[src/rtl/piso_tx_pkg.sv]
// Shared definitions for the PISO transmit controller.
// Build option: define PISO_TX_PARITY_EN to add the even-parity cycle.
package piso_tx_pkg;

  localparam int DATA_W = 8;
  localparam int CNT_W  = 3;

  // Index of the final data bit in a frame, and a counter increment.
  localparam logic [CNT_W-1:0] LAST_IDX = CNT_W'(DATA_W - 1);
  localparam logic [CNT_W-1:0] CNT_ONE  = CNT_W'(1);

`ifdef PISO_TX_PARITY_EN
  typedef enum logic [1:0] {
    ST_IDLE   = 2'd0,
    ST_LOAD   = 2'd1,
    ST_SHIFT  = 2'd2,
    ST_PARITY = 2'd3
  } state_e;
`else
  typedef enum logic [1:0] {
    ST_IDLE  = 2'd0,
    ST_LOAD  = 2'd1,
    ST_SHIFT = 2'd2
  } state_e;
`endif

endpackage

[src/rtl/piso_tx_controller.sv]
// Controller for an external 8-bit PISO shift register. It accepts bytes
// with a valid/ready handshake, drives the PISO load/shift select and
// parallel input, and reports frame progress. All outputs except
// Frame_Done_Out decode from registered state only, so they settle early
// in the cycle, ahead of the PISO's falling-edge sample.
// Build option: PISO_TX_PARITY_EN adds a PARITY cycle after bit 7 that
// presents the even-parity bit of the held byte. Without it the parity
// outputs are tied low and the PARITY state does not exist.
module piso_tx_controller
  import piso_tx_pkg::*;
(
  input  logic              Clk_In,
  input  logic              Reset_In,
  input  logic              Data_Valid_In,
  input  logic [DATA_W-1:0] Data_In,
  output logic              Data_Ready_Out,
  output logic              Load_Shiftb_Out,
  output logic [DATA_W-1:0] Parallel_Data_Out,
  output logic              Frame_Active_Out,
  output logic [CNT_W-1:0]  Bit_Index_Out,
  output logic              Frame_Done_Out,
  output logic              Parity_Bit_Out,
  output logic              Parity_Phase_Out
);

  state_e              state_q, state_d;
  logic [DATA_W-1:0]   hold_q, hold_d;
  logic [CNT_W-1:0]    cnt_q, cnt_d;
  logic                done_q, done_d;

  logic                last_bit;
  logic                frame_end;
  logic                xfer;

  assign last_bit = (state_q == ST_SHIFT) && (cnt_q == LAST_IDX);

`ifdef PISO_TX_PARITY_EN
  // The parity cycle closes the frame and is where the next byte is taken.
  assign frame_end        = (state_q == ST_PARITY);
  assign Data_Ready_Out   = (state_q == ST_IDLE) || (state_q == ST_PARITY);
  assign Parity_Phase_Out = (state_q == ST_PARITY);
  assign Parity_Bit_Out   = (state_q == ST_PARITY) ? (^hold_q) : 1'b0;
`else
  // Bit 7 closes the frame; taking the next byte there gives a zero gap.
  assign frame_end        = last_bit;
  assign Data_Ready_Out   = (state_q == ST_IDLE) || last_bit;
  assign Parity_Phase_Out = 1'b0;
  assign Parity_Bit_Out   = 1'b0;
`endif

  assign xfer = Data_Valid_In && Data_Ready_Out;

  // Moore decode of the PISO controls; the PISO loads zero whenever it is
  // not loading a data byte or shifting, which keeps the line low.
  assign Load_Shiftb_Out   = (state_q != ST_SHIFT);
  assign Parallel_Data_Out = (state_q == ST_LOAD) ? hold_q : '0;
  assign Frame_Active_Out  = (state_q == ST_LOAD) || (state_q == ST_SHIFT);
  assign Bit_Index_Out     = Frame_Active_Out ? cnt_q : '0;
  assign Frame_Done_Out    = done_q;

  // Next-state logic: frame sequencing, bit counter and byte capture.
  always_comb begin
    state_d = state_q;
    cnt_d   = cnt_q;
    hold_d  = xfer ? Data_In : hold_q;
    done_d  = frame_end;
    case (state_q)
      ST_IDLE: begin
        cnt_d = '0;
        if (xfer) begin
          state_d = ST_LOAD;
        end
      end
      ST_LOAD: begin
        state_d = ST_SHIFT;
        cnt_d   = CNT_ONE;
      end
      ST_SHIFT: begin
        if (last_bit) begin
          cnt_d = '0;
`ifdef PISO_TX_PARITY_EN
          state_d = ST_PARITY;
`else
          state_d = xfer ? ST_LOAD : ST_IDLE;
`endif
        end else begin
          cnt_d = cnt_q + CNT_ONE;
        end
      end
`ifdef PISO_TX_PARITY_EN
      ST_PARITY: begin
        cnt_d   = '0;
        state_d = xfer ? ST_LOAD : ST_IDLE;
      end
`endif
      default: begin
        state_d = ST_IDLE;
        cnt_d   = '0;
      end
    endcase
  end

  // State registers; reset abandons any frame and drops a pending done pulse.
  always_ff @(posedge Clk_In) begin
    if (Reset_In) begin
      state_q <= ST_IDLE;
      hold_q  <= '0;
      cnt_q   <= '0;
      done_q  <= 1'b0;
    end else begin
      state_q <= state_d;
      hold_q  <= hold_d;
      cnt_q   <= cnt_d;
      done_q  <= done_d;
    end
  end

endmodule

[config.mk]
export PLATFORM = ihp-sg13g2
export DESIGN_NAME = piso_tx_controller
export DESIGN_NICKNAME = d
export VERILOG_FILES = /design/src/rtl/piso_tx_pkg.sv /design/src/rtl/piso_tx_controller.sv
export SDC_FILE = /design/constraint.sdc
export NUM_CORES = 1
export LEC_CHECK = 0
export BUFFER_PORTS_ARGS = -buffer_cell sg13g2_buf_2
export CAP_MARGIN = 10
export CORE_AREA = 20 20 83 86
export DETAILED_ROUTE_END_ITERATION = 16
export DIE_AREA = 0 0 103 106
export HOLD_SLACK_MARGIN = 0.06
export PLACE_DENSITY = 0.68
export REMOVE_ABC_BUFFERS = 1
export SYNTH_ARGS = -nofsm -noshare
export SYNTH_HDL_FRONTEND = slang
export SYNTH_SLANG_ARGS = --single-unit
[constraint.sdc]
create_clock -name Clk_In -period 1.8 [get_ports Clk_In]
set_input_delay 0.09 -clock Clk_In [delete_from_list [all_inputs] [get_ports Clk_In]]
set_output_delay 0.09 -clock Clk_In [all_outputs]
set_load 0.02 [all_outputs]
Word-level counts from Yosys, hierarchy flattened
Index checks and enable logic that the tools add are counted.
Cells by class
  add/sub/neg operators: 1
  equal/unequal tests: 6
  multiplexer cells: 8
  reduce and logical (&&, ||, !) cells: 6
Operators with widths (count)
  $mux 8: 1
  $mux 3: 2
  $ne 2x2->1 const B: 3
  $pmux 2 s3: 1
  $pmux 3 s2: 1
  $mux 2: 2
  $add 3x1->3 const B: 1
  $eq 3x3->1 const B: 1
  $eq 2x1->1 const B: 1
  $eq 2x2->1 const B: 1
  $logic_and 1x1->1: 2
  $logic_not 2->1: 1
  $logic_or 1x1->1: 2
  $reduce_and 2->1: 1
  $mux 1: 1
Word-level totals
  flip-flop bits (word level): 14
  output and inout bits: 17
  input port bits: 11

Longest topological paths before layout
Gate-level depths: netlist (run 1).
  word-level depth: 7
  gate-level depth with buffers: 4
  mapped depth without buffers: 3

Worst setup path before layout (run 1)
Ideal clock, no wire load.
  path type: register to output
  start: register state_q[0]
  end: output port Bit_Index_Out[0]
  arrival time: 0.708 ns
  cell stages (with the launch flop): 4
  buffers on the path: 0
  path slack: 1.002 ns
  cells stage by stage: dfrbpq_1 > nand2b_2 > nand2_1 > and2_1
On the way
  cells in the longest elaborated chain, start to end: 3
RTL lines
  start, declared: line piso_tx_controller.sv:26  | state_e state_q, state_d;
  start signal, assigned: line piso_tx_controller.sv:111  | state_q <= state_d;
  $eq 2x1->1 / $eq 2x2->1 (equally long branches): line piso_tx_controller.sv:57  | assign Frame_Active_Out = (state_q == ST_LOAD) || (state_q == ST_SHIFT);
  $logic_or 1x1->1 *: line piso_tx_controller.sv:57
  via Frame_Active_Out: line piso_tx_controller.sv:19  | output logic Frame_Active_Out,
  $mux 3 *: line piso_tx_controller.sv:58  | assign Bit_Index_Out = Frame_Active_Out ? cnt_q : '0;
  end, declared: line piso_tx_controller.sv:20  | output logic [CNT_W-1:0] Bit_Index_Out,
The timed path passes the listed nets; every way through them passes the cells marked *.

Worst setup path in the final report (run 1)
  start: register state_q[1]
  end: output port Parallel_Data_Out[7]
On the way
  cells in the longest elaborated chain, start to end: 2
RTL lines
  $eq 2x1->1: line piso_tx_controller.sv:56  | assign Parallel_Data_Out = (state_q == ST_LOAD) ? hold_q : '0;
  $mux 8: line piso_tx_controller.sv:56
  end, declared: line piso_tx_controller.sv:18  | output logic [DATA_W-1:0] Parallel_Data_Out,
No other way between the ends.

==> impl.org, run 1 <==
** Status
- Outcome :: finished clean

** Placement
- Detailed-placement wirelength estimate :: 2.63 mm
- During placement, the flow inserted port buffers numbering 25.
- RePlAce Congestion :: about 0.5

** Timing
- Max Fclk :: roughly 0.80 GHz
- For the final routed database, the setup TNS stands at 0 ns.
- Of the available clock period, the critical path in the final layout requires just under 70%.
- Worst slew pin tran :: approximately 0.31 ns
- Final setup viols :: 0
- Count of endpoints failing hold in the final timing report :: 0
- Crit path time final :: 1.25 ns
- Measured against its own limit, the worst slew margin works out to 87.6%.
- Final Skew :: 0.0118 ns
- The final count of pins violating max slew is 0.
- The number of max-fanout violations in the final report was 0.
- Setup repair after global routing left no endpoint under its margin.

** GRT
- Entering global routing, the biggest net connects 9 pins.
- In the global route stage, overall resource usage came out at 4.34%.
- Global-route wire length before repair :: 5.21 mm
- Initial antenna violation count :: 0
- Via count of the first global-routing pass :: 848
- Global route overflow :: 0

** Cells and area
- Relative to the synthesized area, the layout overhead comes to 23.3%.
- The net count of the finished layout is 156.
- Number of diodes added for antenna fixing :: 0
- The post-route netlist has ~22% of its cells at a drive strength greater than 1.

** Routing
- Total detailed-routing wirelength :: 3.30 mm
- After the first detailed-routing iteration, the DRC count stood at 68.
- Vias per inst :: 6.03
- WL per Instance :: 23.1 um
- For this block, the via count after detailed routing is 862.
- In this run the remaining antenna-violating nets after routing total 0.
- DRC violations left :: 0
- First-pass iteration count of the detailed router :: 4

** Floorplanning
- Die Footprint :: 10,900 um^2
- The floorplan step set the die height to 106 um.
- For this configuration, the core starts out at a cell density of 40.6%.
- The flow inserted 0 tap cells.
- Number of core rows :: 16
- 28 I/O pins were placed.
- Core outline area :: 3770 um^2
- Die width :: 103 um

** Yosys
- For this run, the leading register cell type out of synthesis is sg13g2_dfrbpq_1.
- Post-synthesis sequential area ratio :: 44.8%
- Share of the synthesized area in the top cell type :: 44.8%
- The number of different library cells used by synthesis comes to 21.
- Cell count after synthesis :: 99
- Yosys top cell by area :: sg13g2_dfrbpq_1
- Most used standard cell by instance count after synthesis :: sg13g2_nand4_1
- Yosys warning total :: 1
- Cell types with the highest counts after synthesis :: 32 x sg13g2_nand4_1, 14 x sg13g2_dfrbpq_1, 13 x sg13g2_and2_1, 9 x sg13g2_nand3_1, 5 x sg13g2_buf_1
- The average instance in the mapped netlist occupies 15.5 um^2.
- Cell area after synthesis :: 1530 um^2
- In the post-synthesis netlist, the biggest area contributors are sg13g2_dfrbpq_1 45%, sg13g2_nand4_1 23%, sg13g2_and2_1 7.7%.
- Synthesis inferred 14 register bits.

** Worst setup path
- The worst setup path is captured at an output port.
- In this run the register-to-register setup slack is around 0.75 ns.
- STA classifies the critical path startpoint as a flop.
- Signal arrival time at the worst endpoint :: 1.16 ns
- Path depth of the worst reg2reg path :: 5
- Along the worst path, the maximum fanout reaches 8.
- The critical path is of the flop to output port type.
- STA puts the critical path data required time at 1.71 ns.

** Pwr
- Total Power Consumption :: 0.622 mW
- The worst-case IR drop observed on VDD is 2.22 mV.
- Power spread over the standard cell area amounts to approximately 330 nW/um^2.
- For this design the static power due to leakage is 121 nW.

** Min path
- Hold Crit Class :: input pin to flop
- The worst hold path was traced through 3 stages.

** CTS
- TritonCTS built the clock tree.
- TritonCTS buffer count :: 3
- Total number of H-tree levels :: 1
- Number of resized instances in the post-cts repair step :: 0
- Maximum clock path buffer count :: 2
- Clock transition at path regs :: 0.08 ns
- Clock latency on the worst-skew pair :: 0.18 ns
- Root buffer selected by CTS :: sg13g2_buf_2
- For this design, the sink count on the clock tree is 14.

** Run
- Max-Cap Viols :: 0
[placed cells by master, fill, tap and decap left out]
cell type	Yosys	final
sg13g2_nand2b_1	2	2
sg13g2_o21ai_1	2	2
sg13g2_nor3_1	3	3
sg13g2_xnor2_1	1	1
sg13g2_dfrbpq_1	14	14
sg13g2_nand2b_2	1	1
sg13g2_buf_1	5	10
sg13g2_inv_2	2	2
sg13g2_and3_1	1	1
sg13g2_buf_2	3	28
sg13g2_nand4_1	32	32
sg13g2_nor2b_2	1	1
sg13g2_nand2_1	3	3
sg13g2_a21oi_1	2	2
sg13g2_dlygate4sd3_1	0	1
sg13g2_tielo	1	2
sg13g2_nand3_1	9	9
sg13g2_and2_1	13	13
sg13g2_tiehi	1	14
sg13g2_xor2_1	1	1
sg13g2_nor2b_1	1	1
[power by group]
part	switching, mW	internal, mW
Combinational	0.0483	0.0296
Clock	0.0609	0.0336
Sequential	0.0107	0.439
Total	0.120	0.502
[metal layers]
metal   share of wire, %  routed length [um]  track usage [%]
Metal5              0.15                   5                0
Metal4               2.2                  72                0
Metal3                44                1460             6.25
Metal2                54                1770             12.0
[repair_timing]
item | CTS | global route
setup buffers | 0 | 0
hold buffers | 1 | 0
hold endpoints to repair | 3 | 0
[flip-flops by register name, indices dropped and copies added, names as in the netlist]
name            flops
hold_q              8
cnt_q               3
state_q             2
Frame_Done_Out      1
[through the flow]
| stage | hold WS, ns | setup slack [ns] | std cells | util (%) | area [um^2] |
|---|---|---|---|---|---|
| 6_report | 0.134 | 0.554 | 143 | 50.0 | 1890 |
| 5_1_grt | 0.138 | 0.446 | 143 | 50.0 | 1890 |
| 4_1_cts | 0.126 | 0.550 | 143 | 50.0 | 1890 |
| 3_5_place_dp | 0.244 | 0.781 | 139 | 48.9 | 1850 |
| 3_3_place_gp | 0.239 | 0.834 | 139 | 48.9 | 1850 |
| 2_1_floorplan | 0.149 | 0.903 | 104 | - | 1550 |
[kinds of logic after synthesis]
kind of cell              Yosys count  synth area share, %
DFF                                14                 44.8
and+or+nand+nor                    66                 43.4
AOI/OAI and AO/OA                   4                 2.37
other                               2                0.948
xor gates and xnor gates            2                 1.90
buffers and inverters              11                 6.64
[worst max-delay path: stages (launching register included)]
cell and delay, ns:
sg13g2_dfrbpq_1 0.25, sg13g2_buf_1 0.17, sg13g2_nor2b_1 0.29, sg13g2_and2_1 0.17
sg13g2_buf_2 0.10
[layout make-up]
type	instances	area, um^2
clock buffer	3	27.2
tie	16	116
sequential	14	686
inverter	2	14.5
timing repair buffer	36	316
fill	247	1890
multi-input combinational	72	729
[final timing paths]
check / start / end
worst max register to register: state_q[0]$_SDFFE_PP0P_ / hold_q[5]$_SDFFE_PP0P_
worst max-delay path: state_q[1]$_SDFFE_PP0P_ / Parallel_Data_Out[7]
worst min register to register: hold_q[4]$_SDFFE_PP0P_ / hold_q[4]$_SDFFE_PP0P_
worst min-delay path: Data_In[6] / hold_q[6]$_SDFFE_PP0P_
Power figures use the tool's default switching activity.
==> run 2, diff against run 1 <==
==> constraint.sdc (replaced) <==
create_clock -name Clk_In -period 1.2 [get_ports Clk_In]
set_input_delay 0.06 -clock Clk_In [delete_from_list [all_inputs] [get_ports Clk_In]]
set_output_delay 0.06 -clock Clk_In [all_outputs]
set_load 0.02 [all_outputs]
==> run 2 against run 1 <==
Compared with the run above:
- global-route usage fell by 0.077 points
- core utilization rose by 0.34 points
- clock power rose by 48%
- combinational power rose by 51%
- critical path type unchanged
- design area rose by 0.67%
- clock skew fell by 0.010 ns
==> impl.org, run 2 (synthesis results as in run 1) <==
** Worst setup path
- Reg2Reg Setup Slack :: 0.23 ns
- Reg-to-reg endpoint :: hold_q[7]$_SDFFE_PP0P_
- Data on the critical path arrives at its endpoint at 0.93 ns.
- Top fanout value on the critical path :: 6
- Worst setup EP type :: output port
- CP Class :: flop to output port
- The worst setup path is launched from a flop.
- Counting cells, the worst reg-to-reg path comes to 4.
- For the worst setup path, the data required time is 1.14 ns.
- In this run the critical register-to-register path is launched from cnt_q[0]$_SDFF_PP0_.

** Floorplanning
- Die Ht :: between 100 and 150 um
- During I/O placement, the number of pins put on the boundary was 28.
- In this run the core area contains 16 standard-cell rows.
- Starting density of the core :: 40.6%
- Die width :: 103 um
- Core outline area :: 3770 um^2
- Die Footprint :: between 10,000 and 15,000 um^2
- Number of well taps :: 0

** CTS
- The root buffer cell chosen for the clock tree is sg13g2_buf_2.
- Clock tree synthesis found a total of 14 sinks.
- Maximum clock path buffer count :: 2
- Clock transition at path regs :: about 0.08 ns
- The later pin in the worst-skew pair is clocked with a latency of between 0.15 and 0.2 ns.
- After clock tree synthesis, the setup repair step added 0 buffers.
- CTS tree :: built
- Total number of H-tree levels :: 1
- Buffers inserted during clock tree synthesis total 3.

** GRT
- The via count of the first global-routing pass was 842.
- The first global-routing pass estimated 5.17 mm of wire.
- Global routing finished with a remaining overflow of 0.
- Combined global-route utilization of all metal layers :: around 4.3%
- Maximum number of pins on one net before global-route repair :: 9
- The number of antenna violations at the first check in global routing is 0.

** Timing
- Crit path time final :: 0.992 ns
- Setup violations remaining at the end of the flow were counted as 0.
- Max Fclk :: 1.01 GHz
- Worst slew pin tran :: around 0.23 ns
- The final count of pins violating max slew was 0.
- Pins over their fanout limit :: 0
- Count of endpoints failing hold in the final timing report :: 0
- The tightest hold path in the finished design has a slack of between 0.1 and 0.15 ns.
- The clock arrives with 0.00183 ns of skew.
- Worst relative slew slack :: 91.0%
- Setup repair after global routing left no endpoint under its margin.
- Share of the cycle needed by the critical path after routing :: 82.6%
- Summed over all failing endpoints, the final setup total negative slack is 0 ns.

** Pwr
- The completed layout was analyzed and its total power is about 0.93 mW.
- Summed over all cells, the static leakage comes to between 100 and 150 nW.
- VDD sags by at most 4.48 mV.
- P per Cell Area :: between 400 and 500 nW/um^2

** Routing
- Total detailed-routing wirelength :: 3.18 mm
- After detailed routing, the wire length on Metal2 is 1.69 mm.
- First-pass iteration count of the detailed router :: 4
- Metal4 wirelength from detailed routing :: about 44 um
- Dividing the detail-routed via count by the number of cells gives 5.81.
- DRC violations left :: 0
- Detailed-routed wire length on Metal3 :: 1.44 mm
- WL per Instance :: 22.1 um
- Violation count after the first detailed-route iteration :: 49
- In this run the remaining antenna-violating nets after routing total 0.
- Detailed routing inserted a total of about 840 vias.

** Min path
- Hold Crit Class :: input pin to flop
- The path with the worst hold slack has its endpoint at hold_q[4]$_SDFFE_PP0P_.
- Depth of the worst hold-timing path :: 3
- The worst hold path begins at Data_In[4].

** Run
- Max-Cap Viols :: 0

** Cells and area
- Registers with the most flip-flops :: hold_q (8), cnt_q (3), state_q (2)
- # nets final :: about 160
- Leaving out fill and tap cells, the most frequent cell in the layout is sg13g2_nand4_1.
- Max FFs per register :: 8
- The filler cells instantiated in the layout total 237.
- The area growth from synthesis to layout is 24.2%.
- Counting flops per register, the top entry is hold_q.
- The number of antenna diodes in the final layout is 0.
- In the final layout, the share of cells above drive strength 1 is between 20% and 30%.
- In the layout the commonest cells are 32 x sg13g2_nand4_1, 29 x sg13g2_buf_2, 14 x sg13g2_dfrbpq_1, 14 x sg13g2_tiehi, 13 x sg13g2_and2_1.

** Status
- The run finished with clean final reports.

** Placement
- The congestion estimate from routability-driven global placement came to approximately 0.51.
- Input and output buffers added on the ports amount to 25.
- Detailed placement ended at an HPWL of 2.51 mm.
## run 2: cell types whose count changed in the layout (fill, tap and decap cells not counted)
cell / previous run / this run
sg13g2_nor2b_1: 1 / 0
sg13g2_buf_2: 28 / 29
sg13g2_nor2b_2: 1 / 2
## run 2: worst max-delay path: stages (launching register included)
cell and delay (ns):
sg13g2_dfrbpq_1 0.27, sg13g2_nand3_1 0.23, sg13g2_a21oi_1 0.14, sg13g2_buf_2 0.13
## run 2: worst max path at each step
stage | slack [ns] | start | end
after CTS | 0.08 | state_q[0]$_SDFFE_PP0P_ | Parallel_Data_Out[5]
after global routing | 0.11 | state_q[1]$_SDFFE_PP0P_ | Bit_Index_Out[2]
final | 0.21 | cnt_q[0]$_SDFF_PP0_ | Data_Ready_Out
after detailed placement | 0.24 | cnt_q[0]$_SDFF_PP0_ | hold_q[7]$_SDFFE_PP0P_
after global placement | 0.29 | cnt_q[0]$_SDFF_PP0_ | hold_q[7]$_SDFFE_PP0P_
after floorplan | 0.33 | state_q[1]$_SDFFE_PP0P_ | Bit_Index_Out[0]
## run 2: report_power, final
| group | switching (mW) | internal, mW |
|---|---|---|
| logic | 0.0721 | 0.0455 |
| clock network | 0.0895 | 0.0504 |
| registers | 0.0159 | 0.658 |
## run 2: final cells by class
| type | count | area (um^2) | area share, % |
|---|---|---|---|
| clock buffers | 3 | 27.2 | 1.43 |
| inverters | 2 | 14.5 | 0.763 |
| multi-input cells | 72 | 733 | 38.5 |
| flip-flops and latches | 14 | 686 | 36.1 |
| tie cells | 16 | 116 | 6.11 |
| repair buffers | 37 | 325 | 17.1 |
## run 2: per-layer routing
metal   vias to the layer above  GRT usage [%]  part of all wire [%]
Metal1                      454              -                     -
Metal2                      368           11.3                    53
Metal3                       14           6.48                    45
Metal4                        0              0                   1.4
Metal5                        -              0                     0
## run 2: timing repair
item,in CTS,in global routing
gates resized for setup,0,1
endpoints found under the setup margin,0,3
endpoints found under the hold margin,3,0
hold buffers,1,0
## run 2: stage by stage
stage                     setup slack (ns)  instance area [um^2]  utilization [%]  cells
final                                0.208                  1900             50.4    144
after floorplan                      0.333                  1550                -    104
after global routing                 0.110                  1900             50.4    144
after CTS                           0.0820                  1900             50.3    144
after global placement               0.289                  1850             49.1    140
after detailed placement             0.237                  1850             49.1    140
==> run 3, diff against run 2 <==
==> constraint.sdc (replaced) <==
create_clock -name Clk_In -period 0.94 [get_ports Clk_In]
set_input_delay 0.047 -clock Clk_In [delete_from_list [all_inputs] [get_ports Clk_In]]
set_output_delay 0.047 -clock Clk_In [all_outputs]
set_load 0.02 [all_outputs]
==> run 3 against run 2 <==
Compared with the run above:
- highest routed layer unchanged
- core utilization increased by 2.9 points
- count of clock-buffer cells in the layout stayed put
- global-route usage rose by 0.16 points
- clock skew is 0.0062 ns higher
- sequential power increased by 28%
- routed wire length up 8.7%
- total power is 31% higher
==> impl.org, run 3 (synthesis results as in run 1) <==
** Status
- The flow ran to the end, and the final reports show no timing, DRC or antenna violations.

** CTS
- Sink count of the clock tree :: 14
- Clock transition at path regs :: 0.09 ns
- In this run the clock root is driven by a sg13g2_buf_2.
- For the worst-skew pair, the clock arrives at the later sink with an insertion delay of ~0.18 ns.
- Maximum clock path buffer count :: 2
- CTS tree :: built
- Total number of H-tree levels :: 1
- TritonCTS created 3 clock buffers.

** Pwr
- Max IR drop VDD :: 7.29 mV
- Total Power Consumption :: 1.22 mW
- P per Cell Area :: approximately 600 nW/um^2
- For this design the static power due to leakage is 117 nW.

** Floorplanning
- Number of core rows :: 16
- Once the floorplan was initialized, standard cells occupied 40.6% of the core.
- Core outline area :: 3770 um^2
- From left edge to right edge, the die measures 103 um.
- The die covers 10,900 um^2.
- Die Ht :: 106 um
- Number of well taps :: 0
- 28 I/O pins were placed.

** Placement
- At the end of routability-driven placement, the weighted congestion stood at between 0.5 and 0.6.
- Buffers added on ports :: 25
- Area after detailed placement :: roughly 1900 um^2
- Detailed-placement wirelength estimate :: 2.62 mm

** Worst setup path
- Top fanout value on the critical path :: 4
- STA classifies the critical path endpoint as an output port.
- The critical path contains buffers and inverters numbering 2 combined.
- Startpoint kind of the worst setup timing path :: flop
- The largest single stage delay on the critical path is 0.22 ns.
- On the critical path, the stage with the largest delay is an instance of sg13g2_dfrbpq_2.
- At the worst endpoint, the required time is slightly below 0.9 ns.
- Delay-heaviest family, CP :: simple AND/OR/NAND/NOR gates
- Walking the worst path, the cells encountered are buf_1 -> nand2b_2 -> nand2_2 -> and2_1 -> buf_2.
- CP Class :: flop to output port
- STA puts the critical path data arrival time at about 0.86 ns.

** Timing
- RSZ-0062 raised after global routing :: true
- Count of endpoints failing hold in the final timing report :: 0
- Share of the cycle needed by the critical path after routing :: 96.5%
- Crit path time final :: 0.907 ns
- For the final database, setup skew stands at approximately 0.008 ns.
- The final count of pins violating max slew came to 0.
- The number of max-fanout violations in the final report is 0.
- In this run the tightest slew margin relative to its limit is 94.1%.
- Derived from the worst setup path, the maximum achievable clock frequency is between 1 and 1.5 GHz.
- Final setup viols :: 0
- For the pin with the worst max-slew slack, the measured transition is 0.147 ns.

** GRT
- Global route overflow :: 0
- Initial antenna violation count :: 0
- Combined global-route utilization of all metal layers :: under 10%
- Via count of the first global-routing pass :: 915
- Entering global routing, the biggest net connects 9 pins.
- Global-route wire length before repair :: 5.44 mm

** Cells and area
- Max FFs per register :: 8
- The largest registers in the layout are hold_q (8), cnt_q (3), state_q (2).
- Number of diodes added for antenna fixing :: 0
- Final design instance area without fill :: 2010 um^2
- Commonest cells after routing, fill and taps aside :: 32 x sg13g2_nand4_1, 32 x sg13g2_buf_2, 17 x sg13g2_buf_1
- For this run, the share of the core covered by cells in the final layout is 53.3%.
- Share of post-route cells with drive strength above 1 :: between 20% and 30%
- Compared with the post-synthesis result, the final layout area differs by 31.4%.
- # nets final :: 168
- More flip-flops sit in one register than any other, and that register is hold_q.

** Routing
- For this run, design rule violations remaining after detail routing come to 0.
- The first TritonRoute pass finished after 4 iterations.
- Using the TritonRoute via totals, the vias-per-cell ratio works out to 5.79.
- WL per Instance :: between 20 and 25 um
- The routed layout has 897 vias.
- The first routing iteration left 59 violations.
- Total detailed-routing wirelength :: 3.46 mm
- Remaining number of nets flagged by the antenna check after routing :: 0

** Min path
- Hold Crit Class :: input pin to flop

** Run
- The tool flagged a number of max-cap violations equal to 0.
## run 3: cell types whose count changed in the layout (fill, tap and decap cells not counted)
cell,before,now
sg13g2_buf_4,0,1
sg13g2_nand2b_1,2,1
sg13g2_nand2_2,0,1
sg13g2_nand2b_2,1,2
sg13g2_dfrbpq_2,0,5
sg13g2_buf_1,10,17
sg13g2_buf_2,29,32
sg13g2_dfrbpq_1,14,9
sg13g2_nand2_1,3,2
## run 3: power breakdown
| part | internal [mW] | switching (mW) |
|---|---|---|
| logic | 0.0694 | 0.100 |
| clock network | 0.0647 | 0.124 |
| registers | 0.842 | 0.0180 |
## run 3: final timing paths
path,end,depth (start not counted),from,slack [ns]
setup / recovery,Bit_Index_Out[2],5,state_q[0]$_SDFFE_PP0P_,0.03
hold / removal,hold_q[6]$_SDFFE_PP0P_,3,Data_In[6],0.09
setup reg to reg,hold_q[4]$_SDFFE_PP0P_,5,state_q[0]$_SDFFE_PP0P_,0.07
hold reg to reg,hold_q[4]$_SDFFE_PP0P_,2,hold_q[4]$_SDFFE_PP0P_,0.36
## run 3: worst reg2reg max path, delay by kind of cell (launching register included)
family | cells | stage delay [ns]
flops | 1 | 0.22
buf+inv | 2 | 0.26
simple gates | 3 | 0.29
## run 3: metal layers
metal / part of all wire, % / wire length, um / global-route usage, %
Metal2: 55 / 1900 / 11.9
Metal3: 44 / 1520 / 6.65
Metal4: 1.0 / 36 / 0
Metal5: 0 / 0 / 0
## run 3: area by class of cell
type / instances / area (um^2)
repair buffers: 48 / 417
clock buffers: 3 / 27.2
fillers: 240 / 1760
flip-flops and latches: 14 / 695
tie cells: 16 / 116
multi-input cells: 72 / 742
inverters: 2 / 14.5
## run 3: metrics by stage
step	setup slack [ns]	setup TNS (ns)	std cells	hold slack, ns
after floorplan	0.0864	0	104	0.106
after global placement	0.141	0	143	0.203
after detailed placement	0.108	0	143	0.211
after CTS	0.00150	0	148	0.0878
after global routing	-0.0294	-0.104	155	0.0832
final	0.0327	0	155	0.0874
## run 3: repair_timing
item / CTS / global route
endpoints found under the hold margin: 3 / 0
hold buffers: 1 / 0
resized for setup: 5 / 9
setup endpoints to repair: 12 / 15
setup buffers: 1 / 7
